$ cat config.mk
export PLATFORM = ihp-sg13g2
export DESIGN_NAME = pc_unit
export DESIGN_NICKNAME = d
export VERILOG_FILES = /design/src/rtl/pc_unit.sv
export SDC_FILE = /design/constraint.sdc
export NUM_CORES = 1
export LEC_CHECK = 0
export BUFFER_PORTS_ARGS = -buffer_cell sg13g2_buf_1
export CAP_MARGIN = 25
export CORE_MARGIN = 20
export CORE_UTILIZATION = 30
export DETAILED_ROUTE_END_ITERATION = 7
export HOLD_SLACK_MARGIN = 0.02
export PLACE_DENSITY_LB_ADDON = 0.25
export SLEW_MARGIN = 20
export SYNTH_ARGS = -nofsm -noshare
export SYNTH_HDL_FRONTEND = slang
export SYNTH_SLANG_ARGS = --single-unit
export TNS_END_PERCENT = 1
$ cat constraint.sdc
create_clock -name clk -period 3.1 [get_ports clk]
set_input_delay 0.62 -clock clk [delete_from_list [all_inputs] [get_ports clk]]
set_output_delay 0.62 -clock clk [all_outputs]
set_load 0.01 [all_outputs]
$ cat src/rtl/pc_unit.sv
// rtl/pc_unit.sv - next-PC select, PC register and fetch handshake
// Optional redirect-trace ring: define PC_TRACE_EN.
module pc_unit #(
  parameter int              XLEN        = 32,
  parameter logic [XLEN-1:0] RESET_VEC   = '0,
  parameter int              IALIGN      = 4,
  parameter int              TRACE_DEPTH = 4,
  localparam int             TW          = (TRACE_DEPTH > 1) ? $clog2(TRACE_DEPTH) : 1
) (
  input  logic            clk,
  input  logic            rst_n,
  input  logic            pc_write,
  input  logic [2:0]      pc_source,
  input  logic [XLEN-1:0] jalr,
  input  logic [XLEN-1:0] branch,
  input  logic [XLEN-1:0] jal,
  input  logic [XLEN-1:0] mtvec,
  input  logic [XLEN-1:0] mepc,
  input  logic            fetch_ready,
  output logic [XLEN-1:0] pc,
  output logic [XLEN-1:0] pc_plus4,
  output logic            fetch_valid,
  output logic            misalign,
  output logic [XLEN-1:0] misalign_addr,
  output logic            illegal_sel,
  input  logic [TW-1:0]   trace_idx,
  output logic [XLEN-1:0] trace_pc
);

  typedef enum logic [1:0] {BOOT, RUN, HOLD} state_t;

  state_t          state;
  logic [XLEN-1:0] pending;
  logic            pend_mis, pend_ill, pend_trc;
  logic [XLEN-1:0] target, next_pc;
  logic            checked, bad, ill, trace_we;

  assign pc_plus4 = pc + XLEN'(4);

  always_comb begin
    target  = pc_plus4;
    checked = 1'b0;
    ill     = 1'b0;
    case (pc_source)
      3'd0: target = pc_plus4;
      3'd1: begin target = jalr;   checked = 1'b1; end
      3'd2: begin target = branch; checked = 1'b1; end
      3'd3: begin target = jal;    checked = 1'b1; end
      3'd4: target = mtvec;
      3'd5: begin target = mepc;   checked = 1'b1; end
      default: begin target = pc;  ill = 1'b1; end
    endcase
    bad     = checked && ((IALIGN == 4) ? (target[1:0] != 2'b00) : target[0]);
    next_pc = bad ? mtvec : target;
  end

  // Events caught while back-pressured are replayed when HOLD releases,
  // so the pulses always land in a RUN cycle.
  always_ff @(posedge clk or negedge rst_n) begin
    if (!rst_n) begin
      state         <= BOOT;
      pc            <= RESET_VEC;
      pending       <= '0;
      pend_mis      <= 1'b0;
      pend_ill      <= 1'b0;
      pend_trc      <= 1'b0;
      fetch_valid   <= 1'b0;
      misalign      <= 1'b0;
      illegal_sel   <= 1'b0;
      misalign_addr <= '0;
    end else begin
      misalign    <= 1'b0;
      illegal_sel <= 1'b0;
      case (state)
        BOOT: begin
          state       <= RUN;
          fetch_valid <= 1'b1;
        end
        RUN: begin
          if (pc_write) begin
            if (bad) misalign_addr <= target;
            if (fetch_ready) begin
              pc          <= next_pc;
              misalign    <= bad;
              illegal_sel <= ill;
            end else begin
              pending  <= next_pc;
              pend_mis <= bad;
              pend_ill <= ill;
              pend_trc <= (pc_source != 3'd0) || bad;
              state    <= HOLD;
            end
          end
        end
        HOLD: begin
          if (fetch_ready) begin
            pc          <= pending;
            misalign    <= pend_mis;
            illegal_sel <= pend_ill;
            state       <= RUN;
          end
        end
        default: begin
          state       <= BOOT;
          fetch_valid <= 1'b0;
        end
      endcase
    end
  end

  assign trace_we = ((state == RUN) && pc_write && fetch_ready && ((pc_source != 3'd0) || bad))
                 || ((state == HOLD) && fetch_ready && pend_trc);

`ifdef PC_TRACE_EN
  logic [XLEN-1:0] ring [TRACE_DEPTH];
  logic [TW-1:0]   wptr;
  logic [TW-1:0]   ridx;

  always_ff @(posedge clk or negedge rst_n) begin
    if (!rst_n) begin
      wptr <= '0;
      for (int i = 0; i < TRACE_DEPTH; i++) ring[i] <= '0;
    end else if (trace_we) begin
      ring[wptr] <= pc;
      wptr       <= wptr + TW'(1);
    end
  end

  assign ridx     = wptr - TW'(1) - trace_idx;
  assign trace_pc = ring[ridx];
`else
  logic unused_trace;
  assign unused_trace = ^{trace_idx, trace_we};
  assign trace_pc     = '0;
`endif

endmodule

==> results of run 1 <==
-- routing by layer --
layer	part of all wire [%]	GRT usage, %	wire [um]
Metal5	0.0041	0	2
Metal4	2.9	0.276	1430
Metal3	48	16.7	23500
Metal2	49	22.3	24400
-- through the flow --
step | power (W) | area [um^2] | hold slack (ns) | setup slack [ns] | utilization, %
2_1_floorplan | 0.00387 | 14400 | 0.261 | 1.31 | -
3_5_place_dp | 0.00451 | 15700 | 0.277 | 0.477 | 34.3
5_1_grt | 0.00600 | 16500 | 0.294 | 0.232 | 36.0
6_report | 0.00569 | 16500 | 0.285 | 0.413 | 36.0
3_3_place_gp | 0.00450 | 15700 | 0.273 | 0.496 | 34.3
4_1_cts | 0.00572 | 16500 | 0.286 | 0.408 | 36.0
-- cell usage after synthesis, types with 18 or more instances --
| cell | number |
|---|---|
| a21o_1 | 26 |
| a21oi_1 | 40 |
| a221oi_1 | 28 |
| a22oi_1 | 45 |
| and2_1 | 37 |
| and3_1 | 18 |
| buf_1 | 68 |
| buf_2 | 40 |
| buf_4 | 19 |
| dfrbpq_1 | 103 |
| inv_1 | 18 |
| mux2_1 | 85 |
| nand2_1 | 73 |
| nand4_1 | 19 |
| nor2_1 | 44 |
| o21ai_1 | 132 |
-- flip-flops by register name, summed over array words and instances (netlist names) --
register,cells
misalign_addr,32
pc,32
pending,32
state,2
fetch_valid,1
illegal_sel,1
misalign,1
pend_ill,1
pend_mis,1
-- power groups by stage --
stage          Sequential (W)  Combinational (W)  Clock [W]
2_1_floorplan         0.00280            0.00107          0
3_3_place_gp          0.00285            0.00164          0
3_5_place_dp          0.00286            0.00165          0
4_1_cts               0.00284            0.00166    0.00122
5_1_grt               0.00290            0.00182    0.00127
6_report              0.00285            0.00164    0.00120
-- worst min path at each step --
stage                  endpoint  slack (ns)  cells past startpoint
global route        pending[20]        0.29                      2
finish               pending[8]        0.28                      2
detailed placement  pending[28]        0.28                      2
CTS                 pending[28]        0.29                      2
global placement    pending[19]        0.27                      2
floorplan           pending[31]        0.26                      2
-- final cells by class --
class | instances | share of cell area, %
Tie cell | 32 | 1.40
Clock buffer | 17 | 4.53
Timing Repair Buffer | 388 | 17.2
Inverter | 20 | 0.680
Clock inverter | 9 | 0.296
Sequential cell | 103 | 30.5
Multi-Input combinational cell | 675 | 45.4
-- kinds of logic (layout without fill, tap and decap cells) --
group | Yosys count | in the layout
xor+xnor | 29 | 29
simple gates | 287 | 287
compound gates | 271 | 271
mux | 88 | 88
other cells | 1 | 32
flops | 103 | 103
buf+inv | 163 | 434
-- worst max-delay path: stages, from the launching register on --
cell	delay [ns]
dfrbpq_1	0.27
nand3_1	0.35
nor3_2	0.27
nand4_1	0.46
nor2_1	0.15
xor2_1	0.15
buf_1	0.12
==> reports/metrics.cfg, run 1 <==
[logic_synthesis]
yosysTopAreaCell=dfrbpq_1
synth-compound-area-share_pct=19.6
synth.cell_area_um2=14200
ys_seq_area_share_pct=35.6
synth_comb_area_leader=compound AO/OA/AOI/OAI gates
synth.distinct_cells=37
synth-seq-cells=103
synthFlopType=dfrbpq_1
yosys_warnings=1
synth_mux_area_share_pct=11.5
synth_area_per_cell_um2=15.1
synthCells=942
synth_simple_gate_area_share_pct=18.8
synth_top_area_share_pct=35.6
yosys.area_share.xor_xnor_pct=2.97
synth_area_leaders=dfrbpq_1, mux2_1, o21ai_1

[setup_path]
critPathRequiredTime_ns=2.48
r2r-start=pc[4]
r2r_setup_slack_ns=0.99
critPathLaunch=pc[14]
path_class=flip-flop to primary output
ff2ff_path_depth=7
crit_fanout=7
cp.arrival_ns=2.07
r2r_end=pending[26]
cp-start-kind=flip-flop
critical_path.endpoint=pc_plus4[29]
cp-end-kind=primary output

[detailed_routing]
drc=0
wl_per_cell_um=39.7
drt_iter0_drc=414
num_vias=8020
first_pass_iters=5
drt_wl_total_um=49400
antenna_left=0
route.detailed.vias_per_inst=6.45

[clocking]
clock_sinks=103
clockBufferDepth=2
cts_buffers=17
clk_latency_ns=0.30
cts_resized=0
cts.clk_slew.worst_paths_ns=0.03
h-tree-depth=4
ctsHoldBuffers=0
postCtsSetupBuffers=0
cts_tree=done
clockRootBuffer=buf_8

[power]
p_comb_share_pct=28.9
powerDensity_nw_per_um2=344
power_switching_w=0.00169
p_int_w=0.00400
pwr-share-clk_pct=21.1
p_sw_share_pct=29.7
seqPwrFrac_pct=50.0
ir_worst_vdd_v=0.0109
p_leak_nw=1900

[placement]
gp_congestion=0.588
io_buffers=265
dpl.cell_count=1218
dp_hpwl_um=40800

[global_routing]
grt_pass1_vias=8321
antenna_found_initial=0
grt_pass1_wl_um=69400
grt_overflow_total=0
grt_max_degree=17
grtUsageTotal_pct=9.67

[floorplan]
fp.coreArea_um2=45900
die-area_um2=66300
n_tap_cell=0
die_h_um=257
start_util_pct=30.9
num_rows=56
io_pins=300
die_w_um=257

[timing]
relSlewSlack_pct=72.7
worst_pin_slew_ns=0.683
grt_setup_unrepaired=no
fin_setup_tns_ns=0
drv_fanout=1
fin_crit_ns=2.69
slew_violations=0
setup_viol=0
hold_violations=0
layout_worst_path_cycle_share_pct=86.7
finalClockSkew_ns=0.00516
clock.fmax_ghz=0.372

[cells_and_area]
layout.cells.non_filler=1244
insertedDiodeCount=0
layout_common_cells=buf_1, o21ai_1, dfrbpq_1
regArea_um2=5050
num-fill-cells=3046
area_growth_pct=16.6
drive_above_1_share_pct=3.38
multiInputGateArea_um2=7520
final_common_cell=buf_1
final_nets=1406

[run_status]
violations=fanout limit
outcome=complete, but fails checks

[hold_path]
hp-class=flip-flop to flip-flop
hp-start=pending[8]

[job]
maxCapViolCount=0

Note: power is estimated with default switching activity, not from simulation.
==> run 2, diff against run 1 <==
--- a/config.mk
+++ b/config.mk
@@ -5,10 +5,12 @@
 export SDC_FILE = /design/constraint.sdc
 export NUM_CORES = 1
 export LEC_CHECK = 0
+export ABC_AREA = 1
 export BUFFER_PORTS_ARGS = -buffer_cell sg13g2_buf_1
 export CAP_MARGIN = 25
 export CORE_MARGIN = 20
 export CORE_UTILIZATION = 30
+export CTS_CLUSTER_DIAMETER = 40
 export DETAILED_ROUTE_END_ITERATION = 7
 export HOLD_SLACK_MARGIN = 0.02
 export PLACE_DENSITY_LB_ADDON = 0.25
==> run 2 against run 1 <==
Against the previous run:
- the flow still finishes with violations (fanout limit)
- sequential cell count unchanged
- fmax decreased by 12%
- global-route usage fell by 1.0 points
- count of clock-buffer cells in the layout is the same
- critical path depth up 12
- synthesized area decreased by 18%
- total power decreased by 8.9%
- via count decreased by 15%
- register-to-register slack worse by 0.35 ns
- cell count fell by 6.8%
- critical endpoint is now pc_plus4[30]
- highest routed layer is now Metal4
==> reports/metrics.cfg, run 2 <==
[floorplan]
start_util_pct=30.7  ; -0.23 points
n_tap_cell=0  ; unchanged
io_pins=300  ; unchanged
die_h_um=236  ; -8.2%
fp.coreArea_um2=37800  ; -18%
die_w_um=236  ; -8.2%
num_rows=51  ; -8.9%
die-area_um2=55900  ; -16%

[timing]
worst_pin_slew_ns=0.382  ; -0.301 ns
hold_violations=0  ; unchanged
drv_fanout=1  ; unchanged
setup_slack_ns=0.0525  ; -0.361 ns
layout_worst_path_cycle_share_pct=98.3  ; +12 points
setup_viol=0  ; unchanged
grt_setup_unrepaired=yes
fin_crit_ns=3.05  ; +0.361 ns
finalClockSkew_ns=0.00365  ; -0.00151 ns
clock.fmax_ghz=0.328  ; -12%
slew_violations=0  ; unchanged
relSlewSlack_pct=84.7  ; +12 points

[logic_synthesis]
yosysTopAreaCell=dfrbpq_1
synth.distinct_cells=26  ; -30%
yosys_warnings=1  ; unchanged
synthFlopType=dfrbpq_1
synthCells=811  ; -14%
synth_top_area_share_pct=43.6  ; +8.0 points
ys_seq_area_share_pct=43.6  ; +8.0 points
synth_area_per_cell_um2=14.3  ; -5.2%
synthTopCellsByCount=dfrbpq_1, a21oi_1, buf_1, nand2_1, o21ai_1
synth_most_common_cell=dfrbpq_1
synth-seq-cells=103  ; unchanged
synth.cell_area_um2=11600  ; -18%
synth_area_leaders=dfrbpq_1, a21oi_1, a22oi_1

[power]
ir_worst_vdd_v=0.00635  ; -42%
powerDensity_nw_per_um2=352  ; +2.3%
p_leak_nw=1490  ; -21%

[global_routing]
grtUsageTotal_pct=8.67  ; -1.0 points
grt_pass1_wl_um=53400  ; -23%
antenna_found_initial=0  ; unchanged
grt_pass1_vias=6988  ; -16%
grt_max_degree=17  ; unchanged
grt_overflow_total=0  ; unchanged

[clocking]
cts.clk_slew.worst_paths_ns=0.03  ; about the same
cts_buffers=17  ; unchanged
clockRootBuffer=buf_8
ctsHoldBuffers=0  ; unchanged
clockBufferDepth=2  ; unchanged
cts_tree=done
clk_latency_ns=0.30  ; about the same
h-tree-depth=4  ; unchanged
clock_sinks=103  ; unchanged

[detailed_routing]
drt_iter0_drc=261  ; -37%
route.detailed.vias_per_inst=5.87  ; -9.0%
antenna_left=0  ; unchanged
wl_per_cell_um=32.2  ; -19%
num_vias=6800  ; -15%
drc=0  ; unchanged
drt_wl_total_um=37300  ; -24%
first_pass_iters=5  ; unchanged

[placement]
gp_congestion=0.564  ; -4.1%
dp_hpwl_um=31600  ; -23%
place_area_um2=13800  ; -12%
dp_slack_ns=-0.0411  ; -0.518 ns
io_buffers=265  ; unchanged

[setup_path]
cp-start-kind=flip-flop
cp.arrival_ns=2.43  ; +0.36 ns
path_class=flip-flop to primary output
ff2ff_path_depth=23  ; +16
cp_cell_sequence=inv_1, nor3_2, nand4_1, buf_2, nor3_2, nand4_1, buf_2, nor3_2, nand4_1, buf_2, nor3_2, nand4_1, buf_4, nor3_2, nand3_1, nand2_2, and2_1, buf_2
critPathRequiredTime_ns=2.48  ; about the same
r2r_setup_slack_ns=0.64  ; -0.35 ns
crit_path_max_incr_delay_ns=0.21  ; -0.25 ns
cp_common_cell=nor3_2
slowest_stage=dfrbpq_1
cp-end-kind=primary output
crit_fanout=5  ; -2

[hold_path]
whs_path_depth=2  ; unchanged
hp-class=flip-flop to flip-flop

[cells_and_area]
layout_common_cells=buf_1, dfrbpq_1, a21oi_1
area_growth_pct=27.3
drive_above_1_share_pct=4.06  ; +0.68 points
final_nets=1321  ; -6.0%
final_common_cell=buf_1
design_area_um2=14700  ; -11%
insertedDiodeCount=0  ; unchanged
reg_top3=misalign_addr: 32 flops, pc: 32 flops, pending: 32 flops

[run_status]
outcome=complete, but fails checks
violations=fanout limit

[job]
maxCapViolCount=0  ; unchanged

[run 2: cell types whose count changed after synthesis, sizes merged, moves of 21 or more]
| cell | previous run | this run |
|---|---|---|
| a22oi | 45 | 67 |
| inv | 20 | 70 |
| o21ai | 132 | 79 |
| and2 | 37 | 4 |
| a221oi | 28 | 7 |
| a21oi | 40 | 83 |
| buf | 143 | 86 |
| mux2 | 86 | 32 |
[run 2: worst paths after layout]
path / startpoint / to
setup / recovery: pc[5] / pc_plus4[30]
setup reg to reg: pc[5] / pc[31]
max in group asynchronous: rst_n / misalign_addr[12]
hold / removal: fetch_valid / fetch_valid
min in group asynchronous: rst_n / pending[26]
hold reg to reg: fetch_valid / fetch_valid
[run 2: report_power, final]
part / switching [W] / internal [W]
combinational: 0.000776 / 0.000537
clock: 0.000398 / 0.000781
sequential: 0.000227 / 0.00246
total: 0.00140 / 0.00378
[run 2: routing by layer]
layer	global-route usage (%)	routed length, um	part of all wire (%)	up-vias
Metal1	-	-	-	3510
Metal2	20.5	19000	51	3172
Metal3	14.7	17500	47	118
Metal4	0.0865	788	2.1	0
Metal5	0	0	0	-
[run 2: worst max-delay path, delay by kind of cell (launching register included)]
family / cells / cell delay (ns)
buf+inv: 6 / 0.62
flops: 1 / 0.21
simple gates: 12 / 1.31
[run 2: logic make-up (layout without fill, tap and decap cells)]
family	after synthesis	count (layout)	synth area share, %
simple gates	240	240	17.6
mux	32	32	5.02
other cells	1	32	0.0627
buf+inv	156	473	8.79
compound gates	259	259	22.4
flops	103	103	43.6
xor+xnor	20	20	2.51
[run 2: stage by stage]
stage | power (W) | instances | hold slack, ns | utilization [%] | TNS (ns)
floorplan | 0.00338 | 842 | 0.271 | - | 0
global placement | 0.00401 | 1123 | 0.287 | 36.6 | 0
detailed placement | 0.00402 | 1123 | 0.293 | 36.6 | -0.0803
CTS | 0.00522 | 1157 | 0.304 | 38.9 | -0.0768
global route | 0.00544 | 1159 | 0.313 | 39.0 | -1.10
finish | 0.00518 | 1159 | 0.296 | 39.0 | 0
[run 2: final cells by class]
class / count / area [um^2]
clock buffers: 17 / 749
repair buffers: 377 / 2760
clock inverters: 9 / 49.0
tie cells: 32 / 232
inverters: 70 / 383
flip-flops and latches: 103 / 5050
multi-input cells: 551 / 5510
fillers: 2496 / 23000
[run 2: timing repair]
item / in CTS / in global routing
setup buffers: 8 / 2
gates resized for setup: 2 / 7
pin swaps: 6 / 7
endpoints found under the setup margin: 9 / 9
==> run 3, diff against run 2 <==
--- a/config.mk
+++ b/config.mk
@@ -14,6 +14,7 @@
 export DETAILED_ROUTE_END_ITERATION = 7
 export HOLD_SLACK_MARGIN = 0.02
 export PLACE_DENSITY_LB_ADDON = 0.25
+export SETUP_SLACK_MARGIN = 0.3
 export SLEW_MARGIN = 20
 export SYNTH_ARGS = -nofsm -noshare
 export SYNTH_HDL_FRONTEND = slang
==> run 3 against run 2 <==
Against the previous run:
- the flow finishes with violations (fanout limit, setup timing)
- worst hold slack lost 0.0066 ns
- fmax fell by 4.5%
- total power up 0.35%
- die area unchanged
- combinational power is essentially flat
- cell count about the same
- critical path depth rose by 1
- sequential power barely moved
- critical endpoint is now pc_plus4[31]
- highest routed layer unchanged
==> reports/metrics.cfg, run 3 (synthesis results as in run 2) <==
[setup_path]
crit_fanout=5  ; unchanged
cp.arrival_ns=2.57  ; +0.14 ns
critPathRequiredTime_ns=2.48  ; about the same
slowest_stage=dfrbpq_2
r2r_end=pc[23]
ff2ff_path_depth=19  ; -17%
crit_path_max_incr_delay_ns=0.21  ; about the same
path_class=flip-flop to primary output
cp_cell_sequence=nand3_1, nor3_2, nand4_1, buf_2, nor3_2, nand4_1, buf_2, nor3_2, nand4_1, buf_2, nor3_2, nand4_1, buf_4, nor3_2, buf_1, nand4_1, nand2_2, inv_2, buf_8
cp-start-kind=flip-flop
r2r-start=pc[4]
r2r_setup_slack_ns=0.49  ; -0.15 ns
cp-end-kind=primary output

[placement]
dp_slack_ns=0.00255  ; +0.0437 ns
io_buffers=265  ; unchanged
dpl.cell_count=1124  ; +0.089%
dp_hpwl_um=31700  ; +0.29%
gp_congestion=0.565  ; +0.14%

[hold_path]
hold_end=fetch_valid
hp-start=fetch_valid
hp-class=flip-flop to flip-flop
whs_path_depth=2  ; unchanged

[detailed_routing]
wl_per_cell_um=32.6  ; +1.3%
drt_iter0_drc=300  ; +15%
drc=0  ; unchanged
drt_wl_total_um=37700  ; +1.2%
num_vias=6891  ; +1.3%
antenna_left=0  ; unchanged
first_pass_iters=5  ; unchanged
route.detailed.vias_per_inst=5.95  ; +1.4%

[clocking]
cts_tree=done
cts.clk_slew.worst_paths_ns=0.03  ; about the same
clock_sinks=103  ; unchanged
cts_buffers=17  ; unchanged
clockBufferDepth=2  ; unchanged
clk_latency_ns=0.30  ; about the same
ctsHoldBuffers=0  ; unchanged
clockRootBuffer=buf_8
h-tree-depth=4  ; unchanged

[power]
p_leak_nw=1490  ; about the same
power_w=0.00520  ; +0.35%
powerDensity_nw_per_um2=352  ; about the same
ir_worst_vdd_v=0.00539  ; -15%

[floorplan]
start_util_pct=30.7  ; unchanged
die_w_um=236  ; unchanged
io_pins=300  ; unchanged
die-area_um2=55900  ; unchanged
fp.coreArea_um2=37800  ; unchanged
die_h_um=236  ; unchanged
n_tap_cell=0  ; unchanged
num_rows=51  ; unchanged

[global_routing]
grt_pass1_vias=7047  ; +0.84%
antenna_found_initial=0  ; unchanged
grtUsageTotal_pct=8.84  ; +0.17 points
grt_max_degree=17  ; unchanged
grt_overflow_total=0  ; unchanged
grt_pass1_wl_um=54300  ; +1.6%

[timing]
fin_crit_ns=3.19  ; +0.143 ns
drv_fanout=1  ; unchanged
fin_setup_tns_ns=-0.231  ; -0.231 ns
clock.fmax_ghz=0.313  ; -4.5%
finalClockSkew_ns=0.00360  ; -0.0000510 ns
worst_pin_slew_ns=0.449  ; +0.0667 ns
grt_setup_unrepaired=yes
setup_viol=4  ; +4
relSlewSlack_pct=82.1  ; -2.7 points
slew_violations=0  ; unchanged
hold_slack_ns=0.289  ; -0.00661 ns
setup_slack_ns=-0.0907  ; -0.143 ns
layout_worst_path_cycle_share_pct=103  ; +4.6 points
hold_violations=0  ; unchanged

[cells_and_area]
final_nets=1320  ; -0.076%
drive_above_1_share_pct=5.44  ; +1.4 points
layout_common_cells=buf_1, dfrbpq_1, a21oi_1
insertedDiodeCount=0  ; unchanged
reg_top3=misalign_addr: 32 flops, pc: 32 flops, pending: 32 flops
area_growth_pct=27.6
layout.cells.non_filler=1158  ; -0.086%
final_common_cell=buf_1

[run_status]
violations=fanout limit, setup timing
outcome=complete, but fails checks

[job]
maxCapViolCount=0  ; unchanged

==> run 3: worst max path at each step <==
stage,cells past startpoint,to,slack [ns],startpoint
4_1_cts,18,pc_plus4[30],-0.09,pc[2]
5_1_grt,18,pc_plus4[30],-0.37,pc[2]
2_1_floorplan,13,pc_plus4[30],0.22,pc[3]
3_3_place_gp,14,pc_plus4[30],0.06,pc[3]
6_report,19,pc_plus4[31],-0.09,pc[4]
3_5_place_dp,14,pc_plus4[30],0.003,pc[2]
==> run 3: layer usage <==
layer | up-vias | track usage, % | wire length [um]
Metal1 | 3504 | - | -
Metal2 | 3215 | 21.7 | 19300
Metal3 | 172 | 14.3 | 17200
Metal4 | 0 | 0.0629 | 1210
Metal5 | - | 0 | 0
==> run 3: metrics by stage <==
step | util (%) | area (um^2)
floorplan | - | 11800
global placement | 36.7 | 13800
detailed placement | 36.7 | 13800
CTS | 39.0 | 14700
global route | 39.1 | 14800
finish | 39.1 | 14800
==> run 3: area by class of cell <==
type / instances / area, um^2
multi-input cells: 551 / 5520
clock inverters: 9 / 49.0
clock buffers: 17 / 749
repair buffers: 376 / 2790
inverters: 70 / 385
tie cells: 32 / 232
flip-flops and latches: 103 / 5050
fillers: 2491 / 23000
==> run 3: report_power, final <==
group | internal, W | switching [W] | total, W
sequential | 0.00246 | 0.000235 | 0.00270
clock | 0.000782 | 0.000405 | 0.00119
combinational | 0.000548 | 0.000766 | 0.00131
total | 0.00379 | 0.00141 | 0.00520
==> run 3: worst max-delay path: cells and delay by family, from the launching register on <==
family,cells,cell delay (ns)
AND/OR/NAND/NOR,12,1.37
buffers and inverters,7,0.68
flip-flops,1,0.21
==> run 3: repair_timing <==
action,in CTS,in global routing
gates resized for setup,11,10
pin swaps,6,5
setup buffers,6,2
endpoints found under the setup margin,13,24
